==> src/rtl/tdm_demux8.sv <==
`default_nettype none
// ============================================================================
// Module   : tdm_demux8
// Purpose  : TDM serial-to-parallel receiver. It rebuilds an 8-bit word from
//            one bit per slot (slot 0 is marked by sync). The optional even
//            parity slot is enabled by the macro TDM_DEMUX8_PARITY_EN.
// Revision : 1.0 - initial release
// ============================================================================
module tdm_demux8 #(
  parameter int TIMEOUT = 16
) (
  input  logic       clk,
  input  logic       rst,
  input  logic       din_i,
  input  logic       din_valid_i,
  input  logic       sync_i,
  output logic [7:0] dout_o,
  output logic       dout_valid_o,
  output logic [2:0] sel_o,
  output logic       err_o
);

`ifdef TDM_DEMUX8_PARITY_EN
  localparam int NSLOT = 9;
`else
  localparam int NSLOT = 8;
`endif
  localparam int          IDXW = $clog2(NSLOT);
  localparam logic [3:0]  LAST = 4'(NSLOT - 1);
  localparam logic [7:0]  IDLE_LIMIT = 8'(TIMEOUT - 1);

  typedef enum logic [0:0] {HUNT = 1'b0, RECV = 1'b1} state_t;

  state_t             state_q, state_d;
  logic [3:0]         sel_q, sel_d;
  logic [NSLOT-1:0]   buf_q, buf_d;
  logic [7:0]         idle_q, idle_d;
  logic [7:0]         dout_q, dout_d;
  logic               dv_q, dv_d;
  logic               err_q, err_d;
  logic [NSLOT-1:0]   w_asm;
  logic               w_perr;

  // Frame contents with the bit currently on the wire merged into its slot.
  always_comb begin
    w_asm = buf_q;
    w_asm[sel_q[IDXW-1:0]] = din_i;
  end

`ifdef TDM_DEMUX8_PARITY_EN
  assign w_perr = ^w_asm;
`else
  assign w_perr = 1'b0;
`endif

  always_comb begin
    state_d = state_q;
    sel_d   = sel_q;
    buf_d   = buf_q;
    idle_d  = idle_q;
    dout_d  = dout_q;
    dv_d    = 1'b0;
    err_d   = 1'b0;
    case (state_q)
      HUNT: begin
        idle_d = '0;
        if (din_valid_i && sync_i) begin
          buf_d    = '0;
          buf_d[0] = din_i;
          sel_d    = 4'd1;
          state_d  = RECV;
        end
      end
      RECV: begin
        if (din_valid_i) begin
          idle_d = '0;
          if (sync_i) begin
            // Early resync: drop the partial frame and restart at slot 1.
            err_d    = 1'b1;
            buf_d    = '0;
            buf_d[0] = din_i;
            sel_d    = 4'd1;
          end else if (sel_q == LAST) begin
            dout_d  = w_asm[7:0];
            dv_d    = 1'b1;
            err_d   = w_perr;
            sel_d   = '0;
            state_d = HUNT;
          end else begin
            buf_d = w_asm;
            sel_d = sel_q + 4'd1;
          end
        end else if (idle_q == IDLE_LIMIT) begin
          err_d   = 1'b1;
          sel_d   = '0;
          idle_d  = '0;
          state_d = HUNT;
        end else begin
          idle_d = idle_q + 8'd1;
        end
      end
      default: state_d = HUNT;
    endcase
  end

  always_ff @(posedge clk) begin
    if (rst) begin
      state_q <= HUNT;
      sel_q   <= '0;
      buf_q   <= '0;
      idle_q  <= '0;
      dout_q  <= '0;
      dv_q    <= 1'b0;
      err_q   <= 1'b0;
    end else begin
      state_q <= state_d;
      sel_q   <= sel_d;
      buf_q   <= buf_d;
      idle_q  <= idle_d;
      dout_q  <= dout_d;
      dv_q    <= dv_d;
      err_q   <= err_d;
    end
  end

  assign dout_o       = dout_q;
  assign dout_valid_o = dv_q;
  assign sel_o        = sel_q[2:0];
  assign err_o        = err_q;

endmodule
`default_nettype wire

==> config.mk <==
export PLATFORM = asap7
export DESIGN_NAME = tdm_demux8
export DESIGN_NICKNAME = d
export VERILOG_FILES = /design/src/rtl/tdm_demux8.sv
export SDC_FILE = /design/constraint.sdc
export NUM_CORES = 1
export LEC_CHECK = 0
export BUFFER_PORTS_ARGS = -buffer_cell BUFx2_ASAP7_75t_R
export CORE_MARGIN = 1.2
export CORE_UTILIZATION = 53
export CORNER = BC
export DETAILED_ROUTE_END_ITERATION = 6
export HOLD_SLACK_MARGIN = 6.0
export PLACE_DENSITY_LB_ADDON = 0.1
export SYNTH_ARGS = -nofsm -noshare
export SYNTH_HDL_FRONTEND = slang
export SYNTH_SLANG_ARGS = --single-unit
==> constraint.sdc <==
# times in ps, capacitances in fF
create_clock -name clk -period 170 [get_ports clk]
set_clock_uncertainty 20 [all_clocks]
set_input_delay 0 -clock clk [delete_from_list [all_inputs] [get_ports clk]]
set_output_delay 0 -clock clk [all_outputs]
set_load 2 [all_outputs]
==> flow_summary.json, run 1 <==
{
  "peakVddDrop_v": 0.00575,
  "worst_slack_ps": -15.7,
  "startpoint_type": "flop",
  "grt_pass1_wl_um": 799,
  "max_cap_violations": 0,
  "clock-sinks": 30,
  "port_buffers": 17,
  "synth_cells": 190,
  "cts_made_buffers": 5,
  "rsz0062_at_grt": "true",
  "drtPass1Iterations": 4,
  "drive_gt1_frac": 0.490,
  "start_util": 0.558,
  "synth_simple_gate_area_frac": 0.299,
  "synthAdderAreaFrac": 0,
  "core-area_um2": 43.0,
  "synth_fp_nets": 195,
  "ys_seq_area_frac": 0.364,
  "io_pins": 18,
  "wl_m4_um": 50,
  "dieArea_um2": 83.4,
  "layout_min_cycle_time_ps": 186,
  "wl_m2_um": 189,
  "finalMaxSlewViolations": 0,
  "yosysTopAreaCell": "DFFHQNx1",
  "nets": 253,
  "wl_per_cell_um": 1.60,
  "arrival_ps": 202,
  "routed.top_layer": "M5",
  "cp.required_ps": 186,
  "netlist_top_cells_count": "30 x DFFHQNx1, 24 x INVx1, 15 x NAND2x1",
  "clk_latency_ps": 36,
  "wl_m3_um": 228,
  "synth-compound-area-share": 0.208,
  "vias_per_cell": 6.41,
  "dieHeight_um": 9.13,
  "rows": 24,
  "grt-ovfl-total": 0,
  "routed_wl_um": 474,
  "finalHoldWorstSlack_ps": 12.6,
  "drcViolationCount": 0,
  "synth_xor_area_frac": 0.0134,
  "endpoint_kind": "flop",
  "async_flop_share": 0,
  "max_clock_freq_ghz": 5.39,
  "synth_ff_type": "DFFHQNx1",
  "powerDensity_nw_per_um2": 18400,
  "antenna_left": 0,
  "grt.total_usage": 0.0707,
  "routabilityCongestion": 0.512,
  "dp_hpwl_um": 325,
  "ys_types": 30,
  "vias": 1904,
  "clockBufferDepth": 2,
  "violations": "negative setup slack",
  "synth_top_area_share": 0.364,
  "synth_seq_cells": 30,
  "htreeDepth": 2,
  "cts.clk_slew.worst_paths_ps": 21,
  "synth_comb_area_leader": "simple AND/OR/NAND/NOR gates",
  "cp_max_fo": 12,
  "antenna_cells": 0,
  "synth.area.top_cells": "DFFHQNx1 36%, OA211x2 5.8%, NAND2x1 5.5%",
  "fillCellCount": 239,
  "grt_pass1_vias": 1788,
  "min_path_type": "input port to flop",
  "synth_area_um2": 24.0,
  "dieWidth_um": 9.13,
  "maxSlewHeadroom": 0.754,
  "syn2layout_area_growth_pct": 28.4,
  "synth_area_per_cell_um2": 0.126,
  "leakagePower_uw": 0.0211,
  "fin_crit_sh": 1.09,
  "cts_tree": "done",
  "status": "complete, but fails checks",
  "grt_max_degree": 17,
  "yosysMostFrequentCell": "DFFHQNx1",
  "dr.first_iter.drc_count": 19,
  "crit_type": "flop to flop",
  "cts_root_buf": "BUFx2",
  "setup_tns_ps": -193,
  "setup_violations": 21,
  "worst_slew_pin_slew_ps": 78.8,
  "yosys_warnings": 1,
  "hold_viol": 0
}
## registers in the layout, summed over array words and instances, names as in the netlist
register / flops
idle_q: 8
dout_o: 8
err_o: 1
state_q: 1
sel_q: 4
dout_valid_o: 1
buf_q: 7
## critical path, stage by stage, from the launching register on
cell and delay (ps):
DFFHQNx2 55, OR2x6 23, OR4x1 29, BUFx6f 19
BUFx3 16, OA211x2 21
## final timing paths
path,start,slack (ps),end,cells after the start
worst min-delay path,din_i,13,buf_q[0],6
worst max register to register,state_q,-16,dout_o[1],5
worst max-delay path,state_q,-16,dout_o[1],5
worst min register to register,dout_o[7],21,dout_o[7],1
## stage by stage
stage	power (uW)	cell area [um2]	instances	setup WS, ps	utilization
floorplan	349	24.3	190	-22.8	-
global placement	365	27.9	268	-17.6	0.648
detailed placement	366	27.9	268	-19.7	0.648
CTS	563	30.4	296	-13.9	0.707
global route	580	30.8	297	-17.3	0.716
finish	567	30.8	297	-15.7	0.716
## cells by family (layout without fill, tap and decap cells)
logic type                count (synthesis)  in the layout
AOI/OAI and AO/OA                        40             40
xor gates and xnor gates                  2              2
buffers and inverters                    41            100
DFF                                      30             30
and+or+nand+nor                          77             77
## placed cells by master (no fill, tap or decap), types with 8 or more instances in the layout
master,count
BUFx2,38
BUFx3,29
DFFHQNx1,26
INVx1,23
AND2x2,13
NAND2x1,12
OA211x2,12
OR3x1,10
AND4x1,8
AO21x1,8
## routing by layer
layer  vias to the layer above  GRT usage
M7                           -          0
M6                           0          0
M5                           0     0.0148
M4                           8     0.0290
M3                         113      0.133
M2                        1000      0.165
M1                         783          -
## power breakdown
group	internal (uW)	switching, uW
clock network	101	94.5
logic	48.3	43.9
registers	274	5.63
## repair_timing
action / in CTS / in global routing
gates cloned: 0 / 0
setup buffers: 5 / 1
hold buffers: 16 / 0
setup endpoints to repair: 24 / 28
endpoints found under the hold margin: 24 / 0
gates resized for setup: 10 / 11
pin swaps: 7 / 6
## area by class of cell
type	count	area (um2)	share of cell area
clock buffers	8	0.787	0.0255
inverters	24	1.11	0.0360
multi-input cells	119	12.8	0.416
flip-flops and latches	30	8.81	0.286
well taps	48	1.40	0.0454
repair buffers	68	5.89	0.191
(Power assumes the default switching activity.)
==> inputs of run 2 (changes only) <==
CELL_PAD_IN_SITES_DETAIL_PLACEMENT = 0   (was default)
CELL_PAD_IN_SITES_GLOBAL_PLACEMENT = 1   (was default)
CORE_UTILIZATION = 42   (was 53)
PLACE_DENSITY = 0.88   (was default)
PLACE_DENSITY_LB_ADDON = default   (was 0.1)
==> run 2 against run 1 <==
  * The run still ends with negative setup slack unresolved
  * Core utilization fell by 14 points
  * Worst hold slack improved by 0.076 ps
  * Die area rose by 19%
  * Setup slack better by 4.1 ps
  * Count of clock-buffer cells in the layout unchanged
  * Sequential cell count stayed put
  * Critical endpoint is now dout_o[6]
  * Clock power about the same
  * Global-route usage fell by 1.4 points
  * Via count decreased by 0.79%
  * Cell count is 4.0% higher
  * First-iteration DRC count grew 37%
==> flow_summary.json, run 2 (synthesis results as in run 1) <==
{
  "maxSlewHeadroom": 0.752,
  "grt_pass1_vias": 1726,
  "startpoint": "state_q",
  "powerDensity_nw_per_um2": 18000,
  "max_cap_violations": 0,
  "r2r_end": "dout_o[6]",
  "dp.cells": 275,
  "instances_no_fill": 309,
  "port_buffers": 17,
  "wl_m4_um": 21,
  "dieArea_um2": 99.2,
  "crit_path_top_delay_cell": "DFFHQNx2",
  "endpoint_kind": "flop",
  "drtPass1Iterations": 4,
  "cp-endpoint": "dout_o[6]",
  "dieHeight_um": 9.96,
  "cts_root_buf": "BUFx2",
  "peakVddDrop_v": 0.00512,
  "grt-ovfl-total": 0,
  "hold_viol": 0,
  "nets": 259,
  "crit_chain": "OR2x6 > OR4x1 > BUFx6f > NAND2x1 > OA211x2",
  "clockBufferDepth": 2,
  "clock-sinks": 30,
  "arrival_ps": 191,
  "grt_pass1_wl_um": 734,
  "wl_m2_um": 175,
  "cts_tree": "done",
  "grt.total_usage": 0.0563,
  "leakagePower_uw": 0.0222,
  "dp_hpwl_um": 318,
  "crit_type": "flop to flop",
  "max_stage_delay_ps": 50,
  "fin_crit_sh": 1.07,
  "setup_tns_ps": -167,
  "worst_slack_ps": -11.6,
  "max_clock_freq_ghz": 5.51,
  "layout_min_cycle_time_ps": 182,
  "cp.required_ps": 179,
  "fillCellCount": 270,
  "setup_violations": 20,
  "worst_slew_pin_slew_ps": 79.3,
  "routed_wl_um": 453,
  "crit_family": "simple AND/OR/NAND/NOR gates",
  "final_common_cell": "BUFx2",
  "clk_latency_ps": 37,
  "ff2ff_setup_slack_ps": -12,
  "finalHoldWorstSlack_ps": 12.7,
  "violations": "negative setup slack",
  "core-area_um2": 54.7,
  "vias": 1889,
  "wl_m3_um": 244,
  "rsz0062_at_grt": "true",
  "grt_max_degree": 17,
  "cp_num_cells": 5,
  "min_path_type": "input port to flop",
  "syn2layout_area_growth_pct": 32.2,
  "htreeDepth": 2,
  "vias_per_cell": 6.11,
  "wl_per_cell_um": 1.47,
  "drive_gt1_frac": 0.494,
  "cp.buffers_inverters": 1,
  "io_pins": 18,
  "rows": 27,
  "reg2regPathDepth": 5,
  "dr.first_iter.drc_count": 26,
  "rr_startpoint": "state_q",
  "start_util": 0.439,
  "antenna_cells": 0,
  "cp_max_fo": 13,
  "cts_made_buffers": 5,
  "cts.clk_slew.worst_paths_ps": 22,
  "startpoint_type": "flop",
  "dieWidth_um": 9.96,
  "status": "complete, but fails checks",
  "final_cell_mix": "39 x BUFx2, 32 x BUFx3, 29 x DFFHQNx1",
  "finalMaxSlewViolations": 0,
  "routabilityCongestion": 0.497,
  "final_util": 0.580,
  "drcViolationCount": 0,
  "antenna_left": 0
}
[run 2: changes by cell type in the layout (fill, tap and decap cells not counted), sizes merged]
| cell | change |
|---|---|
| BUF | +6 |
[run 2: through the flow]
step                setup slack [ps]  total power, uW  cell area [um2]
floorplan                      -22.8              349             24.3
global route                   -14.9              585             31.7
CTS                            -9.45              569             31.1
finish                         -11.6              570             31.7
global placement               -13.7              368             28.3
detailed placement             -14.4              368             28.3
[run 2: layer usage]
layer | GRT usage | up-vias | share of wire
M7 | 0 | - | 0
M6 | 0 | 0 | 0
M5 | 0.0182 | 0 | 0.026
M4 | 0.0159 | 15 | 0.046
M3 | 0.124 | 58 | 0.54
M2 | 0.113 | 1022 | 0.39
M1 | - | 794 | -
[run 2: how the worst min path moves through the flow]
stage / cells past startpoint / startpoint / to / slack, ps
global route: 6 / din_i / buf_q[0] / 11
detailed placement: 2 / rst / dout_o[3] / -0.2
floorplan: 2 / din_valid_i / err_o / -12
global placement: 2 / rst / dout_o[3] / -0.3
finish: 6 / din_i / buf_q[0] / 13
CTS: 6 / din_i / buf_q[0] / 10
[run 2: final cells by class]
class / instances / area, um2 / share of cell area
Sequential cell: 30 / 8.76 / 0.276
Clock buffer: 8 / 0.787 / 0.0248
Tap cell: 54 / 1.57 / 0.0496
Multi-Input combinational cell: 119 / 13.0 / 0.410
Inverter: 24 / 1.09 / 0.0345
Timing Repair Buffer: 74 / 6.52 / 0.205
[run 2: what timing repair did]
| item | CTS | global route |
|---|---|---|
| gates resized for setup | 10 | 4 |
| hold buffers | 16 | 0 |
| pin swaps | 8 | 4 |
| hold endpoints to repair | 24 | 0 |
| endpoints found under the setup margin | 27 | 33 |
| setup buffers | 5 | 5 |
[run 2: worst register-to-register path: stages (launching register included)]
cell and delay, ps:
DFFHQNx2 50, OR2x6 22, OR4x1 29, BUFx6f 19, NAND2x1 14, OA211x2 20
[run 2: where the power goes]
| part | switching [uW] | internal [uW] |
|---|---|---|
| logic | 44.7 | 51.2 |
| clock network | 95.0 | 101 |
| registers | 4.46 | 274 |
| total | 144 | 426 |
==> inputs of run 3 (changes only) <==
--- a/constraint.sdc
+++ b/constraint.sdc
@@ -4,3 +4,3 @@
 set_input_delay 0 -clock clk [delete_from_list [all_inputs] [get_ports clk]]
 set_output_delay 0 -clock clk [all_outputs]
-set_load 2 [all_outputs]
+set_load 0.5 [all_outputs]
==> run 3 against run 2 <==
  * The flow still finishes with violations (negative setup slack)
  * Via count increased by 0.79%
  * Worst hold slack got worse by 0.39 ps
  * Wire length decreased by 0.44%
  * Critical path depth unchanged
==> flow_summary.json, run 3 (synthesis results as in run 1) <==
{
  "max_clock_freq_ghz": 5.50,
  "m3_usage": 0.124,
  "top_usage_layer": "M3",
  "dr.first_iter.drc_count": 20,
  "cts_tree": "done",
  "peakVddDrop_v": 0.00515,
  "core-area_um2": 54.7,
  "vias_per_cell": 6.16,
  "endpoint_kind": "flop",
  "powerDensity_nw_per_um2": 17900,
  "antenna_cells": 0,
  "hold_viol": 0,
  "status": "complete, but fails checks",
  "cts_made_buffers": 5,
  "dp_hpwl_um": 318,
  "clockBufferDepth": 2,
  "final_cell_mix": "39 x BUFx2, 32 x BUFx3, 29 x DFFHQNx1",
  "leakagePower_uw": 0.0221,
  "port_buffers": 17,
  "dieHeight_um": 9.96,
  "crit_type": "flop to flop",
  "vias": 1904,
  "start_util": 0.439,
  "finalMaxSlewViolations": 0,
  "wl_per_cell_um": 1.46,
  "drive_gt1_frac": 0.494,
  "clock-sinks": 30,
  "worst_slew_pin_slew_ps": 79.2,
  "rows": 27,
  "drtPass1Iterations": 4,
  "cp.required_ps": 179,
  "setup_violations": 20,
  "rsz0062_at_grt": "true",
  "startpoint_type": "flop",
  "final_common_cell": "BUFx2",
  "grt_pass1_wl_um": 734,
  "max_cap_violations": 0,
  "total_power_uw": 569,
  "htreeDepth": 2,
  "layout_min_cycle_time_ps": 182,
  "setup_tns_ps": -166,
  "fillCellCount": 271,
  "violations": "negative setup slack",
  "dp.cells": 275,
  "grt.total_usage": 0.0563,
  "routed_wl_um": 451,
  "routabilityCongestion": 0.497,
  "min_path_type": "input port to flop",
  "worst_slack_ps": -11.7,
  "fin_crit_sh": 1.07,
  "grt_max_degree": 17,
  "drcViolationCount": 0,
  "grtUsagem2": 0.113,
  "antenna_left": 0,
  "cts_root_buf": "BUFx2",
  "instances_no_fill": 309,
  "nets": 259,
  "maxSlewHeadroom": 0.753,
  "grt_pass1_vias": 1726,
  "syn2layout_area_growth_pct": 32.1,
  "clk_latency_ps": 37,
  "dieWidth_um": 9.96,
  "arrival_ps": 191,
  "gr-usage-m4": 0.0159,
  "cp_max_fo": 13,
  "cts.clk_slew.worst_paths_ps": 22,
  "grt-ovfl-total": 0,
  "io_pins": 18,
  "final_util": 0.580,
  "dieArea_um2": 99.2
}
[run 3: cell type report]
| class | count | area, um2 | area share |
|---|---|---|---|
| Timing Repair Buffer | 74 | 6.52 | 0.205 |
| Multi-Input combinational cell | 119 | 13.0 | 0.410 |
| Clock buffer | 8 | 0.787 | 0.0248 |
| Sequential cell | 30 | 8.76 | 0.276 |
| Tap cell | 54 | 1.57 | 0.0496 |
| Inverter | 24 | 1.08 | 0.0340 |
[run 3: worst max-delay path, stage by stage, from the launching register on]
cell and delay [ps]:
DFFHQNx2 50, OR2x6 22, OR4x1 29, BUFx6f 19, NAND2x1 10, OA211x2 20
[run 3: path summary, 6_finish.rpt]
kind | from | slack (ps) | endpoint | depth (start not counted)
max | state_q | -12 | dout_o[6] | 5
min reg2reg | dout_o[7] | 21 | dout_o[7] | 1
max reg2reg | state_q | -12 | dout_o[6] | 5
min | din_i | 12 | buf_q[0] | 6
[run 3: power breakdown]
group | switching, uW | internal (uW)
clock | 94.8 | 101
sequential | 4.46 | 274
combinational | 43.8 | 51.0
total | 143 | 426
[run 3: through the flow]
stage	setup slack (ps)	hold slack [ps]	instance area [um2]
2_1_floorplan	-22.8	-12.2	24.3
3_3_place_gp	-13.7	-0.266	28.3
3_5_place_dp	-14.4	-0.198	28.3
4_1_cts	-9.45	9.99	31.1
5_1_grt	-14.9	11.5	31.7
6_report	-11.7	12.3	31.7
[run 3: what timing repair did]
| item | in CTS | in global routing |
|---|---|---|
| hold endpoints to repair | 24 | 0 |
| pin swaps | 8 | 4 |
| gates resized for setup | 10 | 3 |
| hold buffers | 16 | 0 |
| endpoints found under the setup margin | 27 | 30 |
| setup buffers | 5 | 5 |
[run 3: routing by layer]
layer / vias to the layer above / part of all wire / wire length, um
M2: 1025 / 0.38 / 172
M4: 15 / 0.055 / 25
M7: - / 0 / 0
M5: 0 / 0.027 / 12
M3: 70 / 0.53 / 241
M6: 0 / 0 / 0
M1: 794 / - / -
